**src/rtl/sys_pkg.sv**
```systemverilog
// Shared types and default timing constants for the reset sequencer and its users.
package sys_pkg;

  localparam int unsigned STATE_W             = 3;
  localparam int unsigned SYNC_STAGES_DEF     = 2;
  localparam int unsigned PWRUP_CYCLES_50M    = 10000;  // 200us at 50MHz
  localparam int unsigned SOFT_RST_CYCLES_DEF = 16;
  localparam int unsigned INIT_TIMEOUT_DEF    = 65535;

  typedef enum logic [STATE_W-1:0] {
    HOLD  = 3'd0,
    PWRUP = 3'd1,
    INIT  = 3'd2,
    RUN   = 3'd3,
    SOFT  = 3'd4
  } seq_state_t;

  function automatic int unsigned max3(input int unsigned a, input int unsigned b,
                                       input int unsigned c);
    int unsigned m;
    m = (a > b) ? a : b;
    return (m > c) ? m : c;
  endfunction

endpackage

```
**src/rtl/sys_rst_seq_if.sv**
```systemverilog
// Reset-sequencer control/status bundle; master is the sequencer, slave the SDRAM/system side.
interface sys_rst_seq_if;
  import sys_pkg::*;

  logic               soft_rst_req;
  logic               init_done;
  logic               sys_rst_n;
  logic               init_req;
  logic               sys_ready;
  logic               init_timeout;
  logic [STATE_W-1:0] seq_state;

  modport master (
    input  soft_rst_req, init_done,
    output sys_rst_n, init_req, sys_ready, init_timeout, seq_state
  );

  modport slave (
    output soft_rst_req, init_done,
    input  sys_rst_n, init_req, sys_ready, init_timeout, seq_state
  );

endinterface

```
**src/rtl/rst_sync_chain.sv**
```systemverilog
// Async-assert / sync-release reset synchronizer; reusable for any secondary clock domain.
module rst_sync_chain #(
  parameter int unsigned STAGES = 2
) (
  input  logic clk,
  input  logic rst_n,
  output logic sync_ok
);

  logic [STAGES-1:0] chain_q;

  // Shift ones in from the bottom; output is the last stage.
  always_ff @(posedge clk or negedge rst_n) begin
    if (!rst_n) begin
      chain_q <= '0;
    end else begin
      chain_q <= (chain_q << 1) | STAGES'(1);
    end
  end

  assign sync_ok = chain_q[STAGES-1];

endmodule

```
**src/rtl/sys_rst_seq.sv**
```systemverilog
// Board reset sequencer: synchronized release, SDRAM power-up wait, init handshake, soft reset.
module sys_rst_seq
  import sys_pkg::*;
#(
  parameter int unsigned SYNC_STAGES     = SYNC_STAGES_DEF,
  parameter int unsigned PWRUP_CYCLES    = PWRUP_CYCLES_50M,
  parameter int unsigned SOFT_RST_CYCLES = SOFT_RST_CYCLES_DEF,
  parameter int unsigned INIT_TIMEOUT    = INIT_TIMEOUT_DEF
) (
  input  logic          clk,
  input  logic          rst_n,
  sys_rst_seq_if.master bus
);

  localparam int unsigned CNT_MAX = max3(PWRUP_CYCLES, INIT_TIMEOUT, SOFT_RST_CYCLES);
  localparam int unsigned CNT_W   = $clog2(CNT_MAX + 1);

  localparam logic [CNT_W-1:0] PWRUP_LAST = CNT_W'(PWRUP_CYCLES - 1);
  localparam logic [CNT_W-1:0] INIT_LAST  = CNT_W'(INIT_TIMEOUT - 1);
  localparam logic [CNT_W-1:0] SOFT_LAST  = CNT_W'(SOFT_RST_CYCLES - 1);

  logic               sync_ok;
  seq_state_t         state_q, state_d;
  logic [CNT_W-1:0]   cnt_q, cnt_d;
  logic               timeout_q, timeout_d;
  logic               sys_rst_n_q, sys_rst_n_d;
  logic               init_req_q, init_req_d;
  logic               sys_ready_q, sys_ready_d;
  logic [STATE_W-1:0] seq_state_q, seq_state_d;

  rst_sync_chain #(.STAGES(SYNC_STAGES)) u_sync (
    .clk     (clk),
    .rst_n   (rst_n),
    .sync_ok (sync_ok)
  );

  // Next state, counter and timeout flag; outputs decode from next state so they land with it.
  always_comb begin
    state_d   = state_q;
    cnt_d     = cnt_q + CNT_W'(1);
    timeout_d = timeout_q;

    case (state_q)
      HOLD: begin
        cnt_d = '0;
        if (sync_ok) state_d = PWRUP;
      end
      PWRUP: begin
        if (cnt_q == PWRUP_LAST) begin
          state_d = INIT;
          cnt_d   = '0;
        end
      end
      INIT: begin
        // Soft reset beats completion; completion beats a coincident timeout.
        if (bus.soft_rst_req) begin
          state_d = SOFT;
          cnt_d   = '0;
        end else if (bus.init_done) begin
          state_d = RUN;
          cnt_d   = '0;
        end else if (cnt_q == INIT_LAST) begin
          state_d   = RUN;
          cnt_d     = '0;
          timeout_d = 1'b1;
        end
      end
      RUN: begin
        cnt_d = '0;
        if (bus.soft_rst_req) state_d = SOFT;
      end
      SOFT: begin
        // A repeat request restarts the hold-off, stretching the reset.
        if (bus.soft_rst_req) begin
          cnt_d = '0;
        end else if (cnt_q == SOFT_LAST) begin
          state_d = INIT;
          cnt_d   = '0;
        end
      end
      default: begin
        state_d = HOLD;
        cnt_d   = '0;
      end
    endcase

    sys_rst_n_d = (state_d == INIT) || (state_d == RUN);
    init_req_d  = (state_d == INIT);
    sys_ready_d = (state_d == RUN);
    seq_state_d = STATE_W'(state_d);
  end

  always_ff @(posedge clk or negedge rst_n) begin
    if (!rst_n) begin
      state_q     <= HOLD;
      cnt_q       <= '0;
      timeout_q   <= 1'b0;
      sys_rst_n_q <= 1'b0;
      init_req_q  <= 1'b0;
      sys_ready_q <= 1'b0;
      seq_state_q <= '0;
    end else begin
      state_q     <= state_d;
      cnt_q       <= cnt_d;
      timeout_q   <= timeout_d;
      sys_rst_n_q <= sys_rst_n_d;
      init_req_q  <= init_req_d;
      sys_ready_q <= sys_ready_d;
      seq_state_q <= seq_state_d;
    end
  end

  assign bus.sys_rst_n    = sys_rst_n_q;
  assign bus.init_req     = init_req_q;
  assign bus.sys_ready    = sys_ready_q;
  assign bus.init_timeout = timeout_q;
  assign bus.seq_state    = seq_state_q;

endmodule

```
**src/flat_wrapper.sv**
```systemverilog
// flat-port wrapper written by rule: the top's interface ports become plain ports
module sys_rst_seq_flat import sys_pkg::*;
#(
  parameter int unsigned SYNC_STAGES     = SYNC_STAGES_DEF,
  parameter int unsigned PWRUP_CYCLES    = PWRUP_CYCLES_50M,
  parameter int unsigned SOFT_RST_CYCLES = SOFT_RST_CYCLES_DEF,
  parameter int unsigned INIT_TIMEOUT    = INIT_TIMEOUT_DEF
)
  (clk, rst_n, bus_soft_rst_req, bus_init_done, bus_sys_rst_n, bus_init_req, bus_sys_ready, bus_init_timeout, bus_seq_state);
  sys_rst_seq_if bus_i ();
  input  logic clk;
  input  logic rst_n;
  input wire logic [$bits(bus_i.soft_rst_req)-1:0] bus_soft_rst_req;
  input wire logic [$bits(bus_i.init_done)-1:0] bus_init_done;
  output wire logic [$bits(bus_i.sys_rst_n)-1:0] bus_sys_rst_n;
  output wire logic [$bits(bus_i.init_req)-1:0] bus_init_req;
  output wire logic [$bits(bus_i.sys_ready)-1:0] bus_sys_ready;
  output wire logic [$bits(bus_i.init_timeout)-1:0] bus_init_timeout;
  output wire logic [$bits(bus_i.seq_state)-1:0] bus_seq_state;
  assign bus_i.soft_rst_req = bus_soft_rst_req;
  assign bus_i.init_done = bus_init_done;
  assign bus_sys_rst_n = bus_i.sys_rst_n;
  assign bus_init_req = bus_i.init_req;
  assign bus_sys_ready = bus_i.sys_ready;
  assign bus_init_timeout = bus_i.init_timeout;
  assign bus_seq_state = bus_i.seq_state;
  sys_rst_seq #(.SYNC_STAGES(SYNC_STAGES), .PWRUP_CYCLES(PWRUP_CYCLES), .SOFT_RST_CYCLES(SOFT_RST_CYCLES), .INIT_TIMEOUT(INIT_TIMEOUT)) u_core (.clk(clk), .rst_n(rst_n), .bus(bus_i));
endmodule
```
**config.mk**
```make
export PLATFORM = asap7
export DESIGN_NAME = sys_rst_seq_flat
export DESIGN_NICKNAME = d
export VERILOG_FILES = /design/src/rtl/sys_pkg.sv /design/src/rtl/sys_rst_seq_if.sv /design/src/rtl/rst_sync_chain.sv /design/src/rtl/sys_rst_seq.sv /design/src/flat_wrapper.sv
export SDC_FILE = /design/constraint.sdc
export NUM_CORES = 1
export LEC_CHECK = 0
export BUFFER_PORTS_ARGS = -buffer_cell BUFx2_ASAP7_75t_R
export CAP_MARGIN = 20
export CORE_MARGIN = 1
export CORE_UTILIZATION = 63
export CORNER = TC
export DETAILED_ROUTE_END_ITERATION = 8
export PLACE_DENSITY = 0.87
export SYNTH_ARGS = -nofsm -noshare
export SYNTH_HDL_FRONTEND = slang
export SYNTH_SLANG_ARGS = --single-unit
```
**constraint.sdc**
```tcl
# times in ps, capacitances in fF
create_clock -name clk -period 685 [get_ports clk]
set_input_delay 0 -clock clk [delete_from_list [all_inputs] [get_ports clk]]
set_output_delay 0 -clock clk [all_outputs]
set_load 1 [all_outputs]
```
==> results of run 1 <==
==> worst max-delay path by stage <==
stage / to / slack (ps)
3_3_place_gp: u_core.cnt_q[15] / 374
3_5_place_dp: u_core.cnt_q[15] / 368
2_1_floorplan: u_core.cnt_q[15] / 383
5_1_grt: u_core.cnt_q[15] / 355
4_1_cts: u_core.cnt_q[15] / 364
6_report: u_core.cnt_q[15] / 362
==> per-layer routing <==
layer	share of wire [%]	wire (um)	vias to the layer above	global-route usage [%]
M6	0	0	0	0
M2	32	95	693	16.29
M5	3.4	10	0	2.798
M3	53	154	85	15.98
M4	11	33	13	1.771
M1	-	-	472	-
M7	0	0	-	0
==> repair_timing <==
item / 4_1_cts / 5_1_grt
hold buffers: 8 / 0
setup endpoints to repair: 0 / 0
endpoints found under the hold margin: 28 / 0
setup buffers: 0 / 0
==> kinds of logic (layout without fill, tap and decap cells) <==
| family | after synthesis | in the layout | synth area share (%) |
|---|---|---|---|
| compound gates | 9 | 9 | 5.982 |
| xor+xnor | 5 | 5 | 4.446 |
| buf+inv | 17 | 35 | 5.578 |
| flops | 24 | 24 | 50.44 |
| other cells | 1 | 25 | 0.2425 |
| simple gates | 64 | 64 | 33.31 |
==> layout make-up <==
| cell class | instances | area [um^2] |
|---|---|---|
| Clock buffer | 4 | 0.3937 |
| Fill cell | 123 | 5.686 |
| Inverter | 13 | 0.5686 |
| Multi-Input combinational cell | 78 | 7.888 |
| Sequential cell | 24 | 9.098 |
| Tap cell | 38 | 1.108 |
| Tie cell | 25 | 1.094 |
| Timing Repair Buffer | 18 | 1.312 |
==> worst max-delay path: stages (launching register included) <==
cell and delay [ps]:
DFFASRHQNx1 88, OR4x1 70, OR4x2 60, OR3x1 37, XOR2x2 37, AND2x4 18
==> stage by stage <==
stage	instances	hold slack (ps)
4_1_cts	200	3.869
6_report	200	4.170
5_1_grt	200	5.556
2_1_floorplan	144	-21.16
3_5_place_dp	188	18.59
3_3_place_gp	188	18.10
==> sequential cells by signal, indices dropped and copies added (netlist names) <==
register	count
u_core.bus.sys_ready	1
u_core.cnt_q	16
u_core.bus.init_req	1
u_core.bus.init_timeout	1
u_core.u_sync.chain_q	2
u_core.state_q	2
u_core.bus.sys_rst_n	1
==> cells in the final DEF, fill, tap and decap left out, types with 2 or more instances in the layout <==
cell type / instances
OR4x2: 3
INVx1: 13
TIEHIx1: 25
OR2x2: 3
BUFx2: 21
OAI21x1: 3
OR4x1: 6
AND5x1: 2
AO21x1: 3
DFFASRHQNx1: 24
XOR2x2: 5
NOR2x1: 5
AND2x2: 4
AND4x1: 6
NAND2x1: 12
OR3x1: 7
AND3x1: 14
==> report_power, final <==
part	internal, mW	switching, mW	leakage [nW]	total, mW
clock	0.00943	0.0118	0.443	0.0212
sequential	0.0370	0.00940	3.71	0.0464
combinational	0.0187	0.0184	10.4	0.0371
total	0.0652	0.0396	14.6	0.105
==> impl_results.md, run 1 <==
- CP arrival: 361 ps
- Die Span Y: 7.350 um
- RSZ-0062 raised after global routing: no
- First-pass GRT wire length: 505 um
- Largest net degree at the start of global routing: 25
- Vias in the first global route: 1183
- Hpwl dp: 214.2 um
- Mapped Area: 18.04 um^2
- H-tree Lvls: 1
- Leak Pwr: 14.59 nW
- Antenna diode count: 0
- Nets: 167
- Hold WC Path Type: input pin to flop
- Final period util: 47.21%
- Setup violations, final: 0
- Drt drc: 0
- Crit path max fanout: 9
- Leading area contributor after synthesis: DFFASRHQNx1
- Fin util: 79.05%
- Final Skew: 4.231 ps
- Peak supply drop: 0.002871 V
- Cell variety after synth: 23
- Design Power: 104.7 uW
- FF+latch count, synth: 24
- Max-slew headroom: 69.35%
- DRT iter0 DRCs: 21
- Area grow syn2layout: 19.00%
- Fin. Hold Viols: 0
- Via count: 1263
- Top cells by area, synth: DFFASRHQNx1 (50%), AND3x1 (6.8%), NAND2x1 (5.8%)
- Worst r2r src: u_core.cnt_q[1]
- GP Congestion: 0.5333
- Worst hold start: bus_soft_rst_req
- CTS Buf Count: 3
- Post-layout min period: 323.4 ps
- Post-synthesis sequential area ratio: 50.44%
- Vias per inst: 6.315
- Gate Count Post-Synth: 120
- Worst reg2reg endpoint: u_core.cnt_q[15]
- Max Cap Viol: 0
- Peak Freq: 3.093 GHz
- IO Count: 11
- Ys async rst share: 100.0%
- CP endpoint kind: flop
- Crit path from: u_core.cnt_q[1]
- Effective utilization at floorplan: 66.43%
- Syn avg cell area: 0.1503 um^2
- CTS tree: built
- Detailed Routing Iterations Pass 1: 2
- Primary FF master, synth: DFFASRHQNx1
- Required @ worst endpoint: 722 ps
- Sink Count: 24
- PwrDens: 4880 nW/um^2
- Clock Tree Root: BUFx2
- Clock-pin transition on the worst setup and hold timing paths: 38 ps
- Pre-CTS WS: 367.8 ps
- Count leader, synth: DFFASRHQNx1
- Wire per inst: 1.465 um
- Fraction of layout instances using a drive strength above 1: 24.69%
- Yosys warns: 1
- Reg2Reg Setup Slack: 362 ps
- Hold depth: 4
- Placed inst area: 20.48 um^2
- R2r worst-path depth: 5
- Setup crit start kind: flop
- Post-CTS Resized: 0
- Most frequent cells after synthesis: DFFASRHQNx1 (24), AND3x1 (14), INVx1 (13), NAND2x1 (12), OR3x1 (7)
- CTS Buffer Depth: 2
- Die Width: 7.350 um
- Top-area cell type share of the netlist area: 50.44%
- GRT overflow: 0
- DIE AREA: 54.02 um^2
- Final WL: 293 um
- # rows: 19
- Setup WS post-layout: 361.6 ps
- GR Util All Layers: 7.545%
- WS Path Type: flop to flop
- Core outline area: 27.15 um^2
- Skew-Pair Late Insertion Delay: 48 ps
- Number of routed nets with antenna violations: 0
- IO Port Bufs: 10
- Worst Hold End: u_core.state_q[2]
- Outcome: completed
- Slew Limit Fails: 0
- Post-route cell area: 21.46 um^2
- Slew @ Worst Pin: 98.07 ps
- Final TNS setup: 0 ps
Power figures use the tool's default switching activity.
==> run 2: changes to the inputs <==
Settings changed: ABC_AREA from default to 1, CORE_UTILIZATION 63 to 54, PLACE_DENSITY 0.87 to 0.79.
Clock period 685 ps to 275 ps, I/O delays scaled along.
==> run 2 against run 1 <==
  * Global-route usage down 1.3 points
  * Utilization down 11 points
  * Setup slack worse by 350 ps
  * Combinational power down 81%
  * Critical path depth up 3
  * Die area up 33%
  * Hold slack worse by 0.68 ps
  * Synthesized cell count up 32%
  * Largest power group unchanged
==> impl_results.md, run 2 <==
- Skew-Pair Late Insertion Delay: 50 ps
- Most common cell after layout, fill and taps aside: TIEHIx1
- Ys async rst share: 100.0%
- Setup WS post-layout: 10.35 ps
- Core outline area: 39.91 um^2
- Final WL: 319 um
- Fin. Hold Viols: 0
- Top reg by flops: u_core.cnt_q
- Peak Freq: 3.779 GHz
- Die Span Y: 8.477 um
- Most frequent cells in the layout: TIEHIx1 (25), NOR2x1 (24), DFFASRHQNx1 (24)
- Non-Filler Instances: 253
- Max-slew headroom: 66.66%
- Worst Hold End: u_core.state_q[2]
- Outcome: completed
- Sink Count: 24
- Fin util: 67.81%
- Gate Count Post-Synth: 158
- Die Width: 8.477 um
- Setup crit start kind: flop
- Most frequent cells after synthesis: DFFASRHQNx1 (24), NOR2x1 (24), NAND2x1 (23), INVx1 (21), NOR2x2 (16)
- R2r worst-path depth: 8
- Number of routed nets with antenna violations: 0
- Via count: 1322
- Design Power: 124.4 uW
- Max reg flops: 16
- Vias in the first global route: 1319
- Worst reg2reg endpoint: u_core.cnt_q[7]
- Required @ worst endpoint: 308 ps
- CP endpoint kind: flop
- DP Cell Count: 240
- Post-synthesis sequential area ratio: 40.15%
- WP depth: 8
- Vias per inst: 5.225
- Hold WC Path Type: input pin to flop
- Top Registers: u_core.cnt_q (16), u_core.state_q (2), u_core.u_sync.chain_q (2)
- Setup violations, final: 0
- Post-layout min period: 264.6 ps
- GR Util All Layers: 6.223%
- Crit path max-delay family: flip-flops
- Worst hold start: bus_soft_rst_req
- Nets: 212
- IO Port Bufs: 10
- Top-area cell type share of the netlist area: 40.15%
- Max Cap Viol: 0
- Worst r2r src: u_core.cnt_q[8]
- Worst path bufs/invs: 2
- Clock power share: 43.5%
- Pre-CTS WS: 1.345 ps
- # rows: 23
- Crit path max fanout: 16
- FILL cells: 194
- Sw Ratio: 28.93%
- Combinational share of power: 5.7%
- Post-route cell area: 27.06 um^2
- Detailed Routing Iterations Pass 1: 2
- Clock-pin transition on the worst setup and hold timing paths: 40 ps
- CP cell instances: BUFx3 -> NAND2x1 -> NOR2x1 -> AND2x2 -> AOI21x1 -> NOR3x2 -> BUFx12f -> NOR2x2
- Top cells by area, synth: DFFASRHQNx1 (40%), NOR2x2 (10%), NOR2x1 (9.3%)
- Power Internal: 88.41 uW
- WS Path Type: flop to flop
- RSZ-0062 raised after global routing: no
- Final period util: 96.24%
- Drt drc: 0
- Cell variety after synth: 23
- Syn avg cell area: 0.1434 um^2
- Slew @ Worst Pin: 106.7 ps
- GRT overflow: 0
- Largest net degree at the start of global routing: 25
- Part of the power in registers: 50.9%
- Psw: 35.99 uW
- Placed inst area: 25.85 um^2
- Peak supply drop: 0.002354 V
- Fraction of layout instances using a drive strength above 1: 33.82%
- Slew Limit Fails: 0
- Hold depth: 4
- H-tree Lvls: 1
- Wire per inst: 1.261 um
- DRT iter0 DRCs: 59
- Area grow syn2layout: 19.44%
- Final Skew: 4.581 ps
- PwrDens: 4598 nW/um^2
- CP max stage cell: DFFASRHQNx1
- Antenna diode count: 0
- CTS Buffer Depth: 2
- IO Count: 11
- CTS Buf Count: 3
- Final TNS setup: 0 ps
- Mapped Area: 22.66 um^2
- Reg2Reg Setup Slack: 10 ps
- Primary FF master, synth: DFFASRHQNx1
- CP max stage delay: 81 ps
- Leak Pwr: 22.21 nW
- DIE AREA: 71.86 um^2
- CP arrival: 297 ps
- Yosys warns: 1
- Hpwl dp: 252.8 um
- CTS tree: built
- Leading area contributor after synthesis: DFFASRHQNx1
- Hold WS: 3.487 ps
- GP Congestion: 0.5149
- First-pass GRT wire length: 562 um
- Clock Tree Root: BUFx2
- FF+latch count, synth: 24
- Effective utilization at floorplan: 56.78%
-- run 2: cell types whose count changed after synthesis, sizes merged, moves of 4 or more --
cell,previous run,this run
OR4,9,0
NOR2,5,40
OR3,7,1
AOI21,0,4
AND2,5,9
AND4,7,1
INV,13,23
AND3,14,2
NAND2,12,26
XNOR2,0,7
-- run 2: worst min-delay path: cells and delay by family --
family          cells  cell delay, ps
buf+inv             3              53
compound gates      1              21
-- run 2: cell families after synthesis --
group / share of synthesized area (%)
AND/OR/NAND/NOR: 38.87
buffers and inverters: 6.178
flip-flops: 40.15
AO/OA/AOI/OAI: 6.821
XOR/XNOR: 7.786
other: 0.1931
-- run 2: how the worst max path moves through the flow --
stage / start / endpoint / slack, ps
6_report: u_core.cnt_q[8] / u_core.cnt_q[7] / 10
2_1_floorplan: u_core.cnt_q[0] / u_core.cnt_q[10] / 15
5_1_grt: u_core.cnt_q[2] / u_core.cnt_q[12] / 1
3_5_place_dp: u_core.cnt_q[8] / u_core.cnt_q[4] / 1
4_1_cts: u_core.cnt_q[9] / u_core.cnt_q[4] / 5
3_3_place_gp: u_core.cnt_q[8] / u_core.cnt_q[4] / 11
-- run 2: power groups by stage --
| stage | clock, mW | combinational [mW] | sequential (mW) |
|---|---|---|---|
| finish | 0.0541 | 0.00706 | 0.0633 |
| floorplan | 0 | 0.00267 | 0.0657 |
| CTS | 0.0559 | 0.00698 | 0.0633 |
| detailed placement | 0 | 0.00557 | 0.0657 |
| global route | 0.0581 | 0.00767 | 0.0633 |
| global placement | 0 | 0.00547 | 0.0657 |
-- run 2: area by class of cell --
cell class	count	area (um^2)	area share [%]
clock buffer	4	0.3937	1.455
inverter	23	1.064	3.933
multi-input combinational	108	12.12	44.77
sequential	24	9.098	33.62
tap	46	1.341	4.957
tie	25	1.094	4.041
timing repair buffer	23	1.954	7.220
-- run 2: per-layer routing --
layer	share of wire [%]	wire, um	GRT usage (%)	vias up
M1	-	-	-	543
M2	39	123	13.68	726
M3	51	164	13.25	47
M4	7.8	25	2.025	6
M5	1.6	5	1.313	0
M6	0	0	0	0
M7	0	0	0	-
-- run 2: what timing repair did --
action,4_1_cts,5_1_grt
setup buffers,2,1
endpoints found under the hold margin,30,0
endpoints found under the setup margin,6,15
pin swaps,0,0
hold buffers,6,0
gates resized for setup,0,2
==> run 3: changes to the inputs <==
Settings changed: SYNTH_HIERARCHICAL from default to 1, SYNTH_MINIMUM_KEEP_SIZE from default to 0.
==> run 3 against run 2 <==
  * Critical path depth shrank 2
  * Sequential power grew 61%
  * Combinational power grew to 14 times the previous value
  * Area after synthesis is 1.1% lower
  * Non-clock buffer count increased by 1
  * Register-to-register slack lost 2 ps
  * Cell area fell by 1.7%
  * Hold slack lost 1.5 ps
  * Via count is 3.3% higher
  * Cell count rose by 0.40%
  * Clock skew grew 1.6 ps
  * Utilization is 0.60 points lower
  * Critical path type unchanged
  * Largest cell class unchanged
  * Highest routed layer unchanged
==> impl_results.md, run 3 <==
- Outcome: completed
- Top cells by area, synth: DFFASRHQNx1 (41%), NOR2x1 (13%), NAND2x1 (9.0%)
- Antenna diode count: 0
- Vias in the first global route: 1337
- R2r worst-path depth: 6
- RSZ-0062 raised after global routing: no
- Max Cap Viol: 0
- Combinational family with the most area after synthesis: simple AND/OR/NAND/NOR gates
- Top-area cell type share of the netlist area: 40.60%
- Largest net degree at the start of global routing: 25
- Mapped Area: 22.41 um^2
- # rows: 23
- Top reg by flops: u_core/cnt_q
- Final Skew: 6.177 ps
- Setup crit start kind: flop
- Slew Limit Fails: 0
- GR Util All Layers: 6.086%
- Fin. Hold Viols: 0
- Worst Setup EP: u_core/cnt_q[15]
- CTS Buf Count: 3
- Count leader, synth: NOR2x1
- Vias per inst: 5.378
- Post-synthesis sequential area ratio: 40.60%
- Leading area contributor after synthesis: DFFASRHQNx1
- Yosys warns: 34
- Clock Tree Root: BUFx2
- Final period util: 96.91%
- Sink Count: 24
- Final WL: 318 um
- Crit path max fanout: 6
- Syn avg cell area: 0.1401 um^2
- GRT overflow: 0
- Adder-cell share of the synthesized area: 0%
- Die Span Y: 8.441 um
- Xor and xnor area share after synthesis: 9.304%
- CTS tree: built
- First-pass GRT wire length: 540 um
- Simple-Gate Fraction of Synth Area: 37.54%
- Max reg flops: 16
- WS Path Type: flop to flop
- Crit path from: u_core/cnt_q[0]
- CP arrival: 300 ps
- Most frequent cells after synthesis: NOR2x1 (33), DFFASRHQNx1 (24), NAND2x1 (23), INVx1 (18), AND2x2 (8)
- Peak Freq: 3.752 GHz
- Worst r2r src: u_core/cnt_q[0]
- DIE AREA: 71.25 um^2
- Most frequent cells in the layout: NOR2x1 (33), TIEHIx1 (25), DFFASRHQNx1 (24)
- CP endpoint kind: flop
- IO Count: 11
- Area grow syn2layout: 18.68%
- Final TNS setup: 0 ps
- Peak supply drop: 0.004594 V
- Cell variety after synth: 24
- Post-layout min period: 266.5 ps
- Leak Pwr: 19.50 nW
- Required @ worst endpoint: 309 ps
- Die Width: 8.441 um
- Post-route cell area: 26.59 um^2
- Gate Count Post-Synth: 160
- Wire per inst: 1.252 um
- Placed inst area: 25.79 um^2
- Setup violations, final: 0
- Skew-Pair Late Insertion Delay: 50 ps
- GP Congestion: 0.4962
- Post-synthesis compound-gate area fraction: 5.856%
- DRT iter0 DRCs: 22
- CTS Buffer Depth: 2
- Number of routed nets with antenna violations: 0
- Detailed Routing Iterations Pass 1: 2
- FF+latch count, synth: 24
- FILL cells: 219
- Clock-pin transition on the worst setup and hold timing paths: 37 ps
- Reg2Reg Setup Slack: 8 ps
- Core outline area: 39.57 um^2
- IO Port Bufs: 10
- PwrDens: 9240 nW/um^2
- Fraction of layout instances using a drive strength above 1: 31.25%
- Most common cell after layout, fill and taps aside: NOR2x1
- Hold WC Path Type: input pin to flop
- Primary FF master, synth: DFFASRHQNx1
- Ys async rst share: 100.0%
- Via count: 1366
- Hpwl dp: 255.9 um
- Setup bufs post-CTS: 0
- Drt drc: 0
- Effective utilization at floorplan: 56.63%
- H-tree Lvls: 1
- Slew @ Worst Pin: 104.5 ps
- Max-slew headroom: 67.34%
- Nets: 214
- Worst reg2reg endpoint: u_core/cnt_q[15]
==> run 3: cell types whose count changed after synthesis, moves of 2 or more <==
cell,previous run,this run
XOR2x2,4,6
INVx1,21,18
NOR2x1,24,33
INVx3,2,4
NOR2x2,16,7
==> run 3: through the flow <==
| step | hold WS [ps] | setup WS, ps | util (%) | std cells | total power, mW |
|---|---|---|---|---|---|
| CTS | 1.834 | 8.149 | 67.21 | 254 | 0.2463 |
| floorplan | -21.16 | 14.53 | - | 183 | 0.1856 |
| global placement | 20.07 | 17.44 | 65.18 | 243 | 0.2043 |
| global route | 3.873 | 1.073 | 67.21 | 254 | 0.2529 |
| detailed placement | 20.37 | 12.07 | 65.18 | 243 | 0.2063 |
| finish | 1.938 | 8.492 | 67.21 | 254 | 0.2457 |
==> run 3: final cells by class <==
type / instances / area (um^2) / share of cell area [%]
Inverter: 22 / 1.079 / 4.057
Timing Repair Buffer: 24 / 1.954 / 7.346
Tie cell: 25 / 1.094 / 4.112
Multi-Input combinational cell: 110 / 11.81 / 44.41
Tap cell: 46 / 1.341 / 5.044
Sequential cell: 24 / 9.098 / 34.21
Clock buffer: 3 / 0.2187 / 0.8224
==> run 3: logic make-up (layout without fill, tap and decap cells) <==
family / count (synthesis) / after routing
compound gates: 12 / 12
xor+xnor: 13 / 13
buf+inv: 24 / 49
flops: 24 / 24
other cells: 2 / 25
simple gates: 85 / 85
==> run 3: layer usage <==
metal  track usage (%)  wire, um  up-vias
M1                   -         -      549
M2               12.45       119      763
M3               13.71       172       48
M4               1.501        20        6
M5               1.827         5        0
M6                   0         0        0
M7                   0         0        -
==> run 3: report_power, final <==
group          switching, mW  internal [mW]  leakage, nW
Sequential            0.0163         0.0861         3.70
Clock                 0.0294         0.0115        0.205
Combinational         0.0522         0.0502         15.6
==> run 3: how the worst min path moves through the flow <==
stage                     slack [ps]  depth (start not counted)                 endpoint     startpoint
after floorplan                  -21                          0      u_core/bus.init_req          rst_n
after global placement            20                          1         u_core/cnt_q[14]          rst_n
after detailed placement          20                          1         u_core/cnt_q[14]          rst_n
after CTS                          2                          5  u_core/bus.init_timeout  bus_init_done
after global routing               4                          5  u_core/bus.init_timeout  bus_init_done
final                              2                          5  u_core/bus.init_timeout  bus_init_done
==> run 3: what timing repair did <==
| item | 4_1_cts | 5_1_grt |
|---|---|---|
| hold buffers | 8 | 0 |
| hold endpoints to repair | 30 | 0 |
| resized for setup | 0 | 0 |
==> run 3: critical path: stages (launching register included) <==
cell	delay [ps]
DFFASRHQNx1	82
NOR2x2	27
NAND2x2	25
NOR2x1	41
NAND3x1	26
XNOR2x2	39
NOR2x1	11
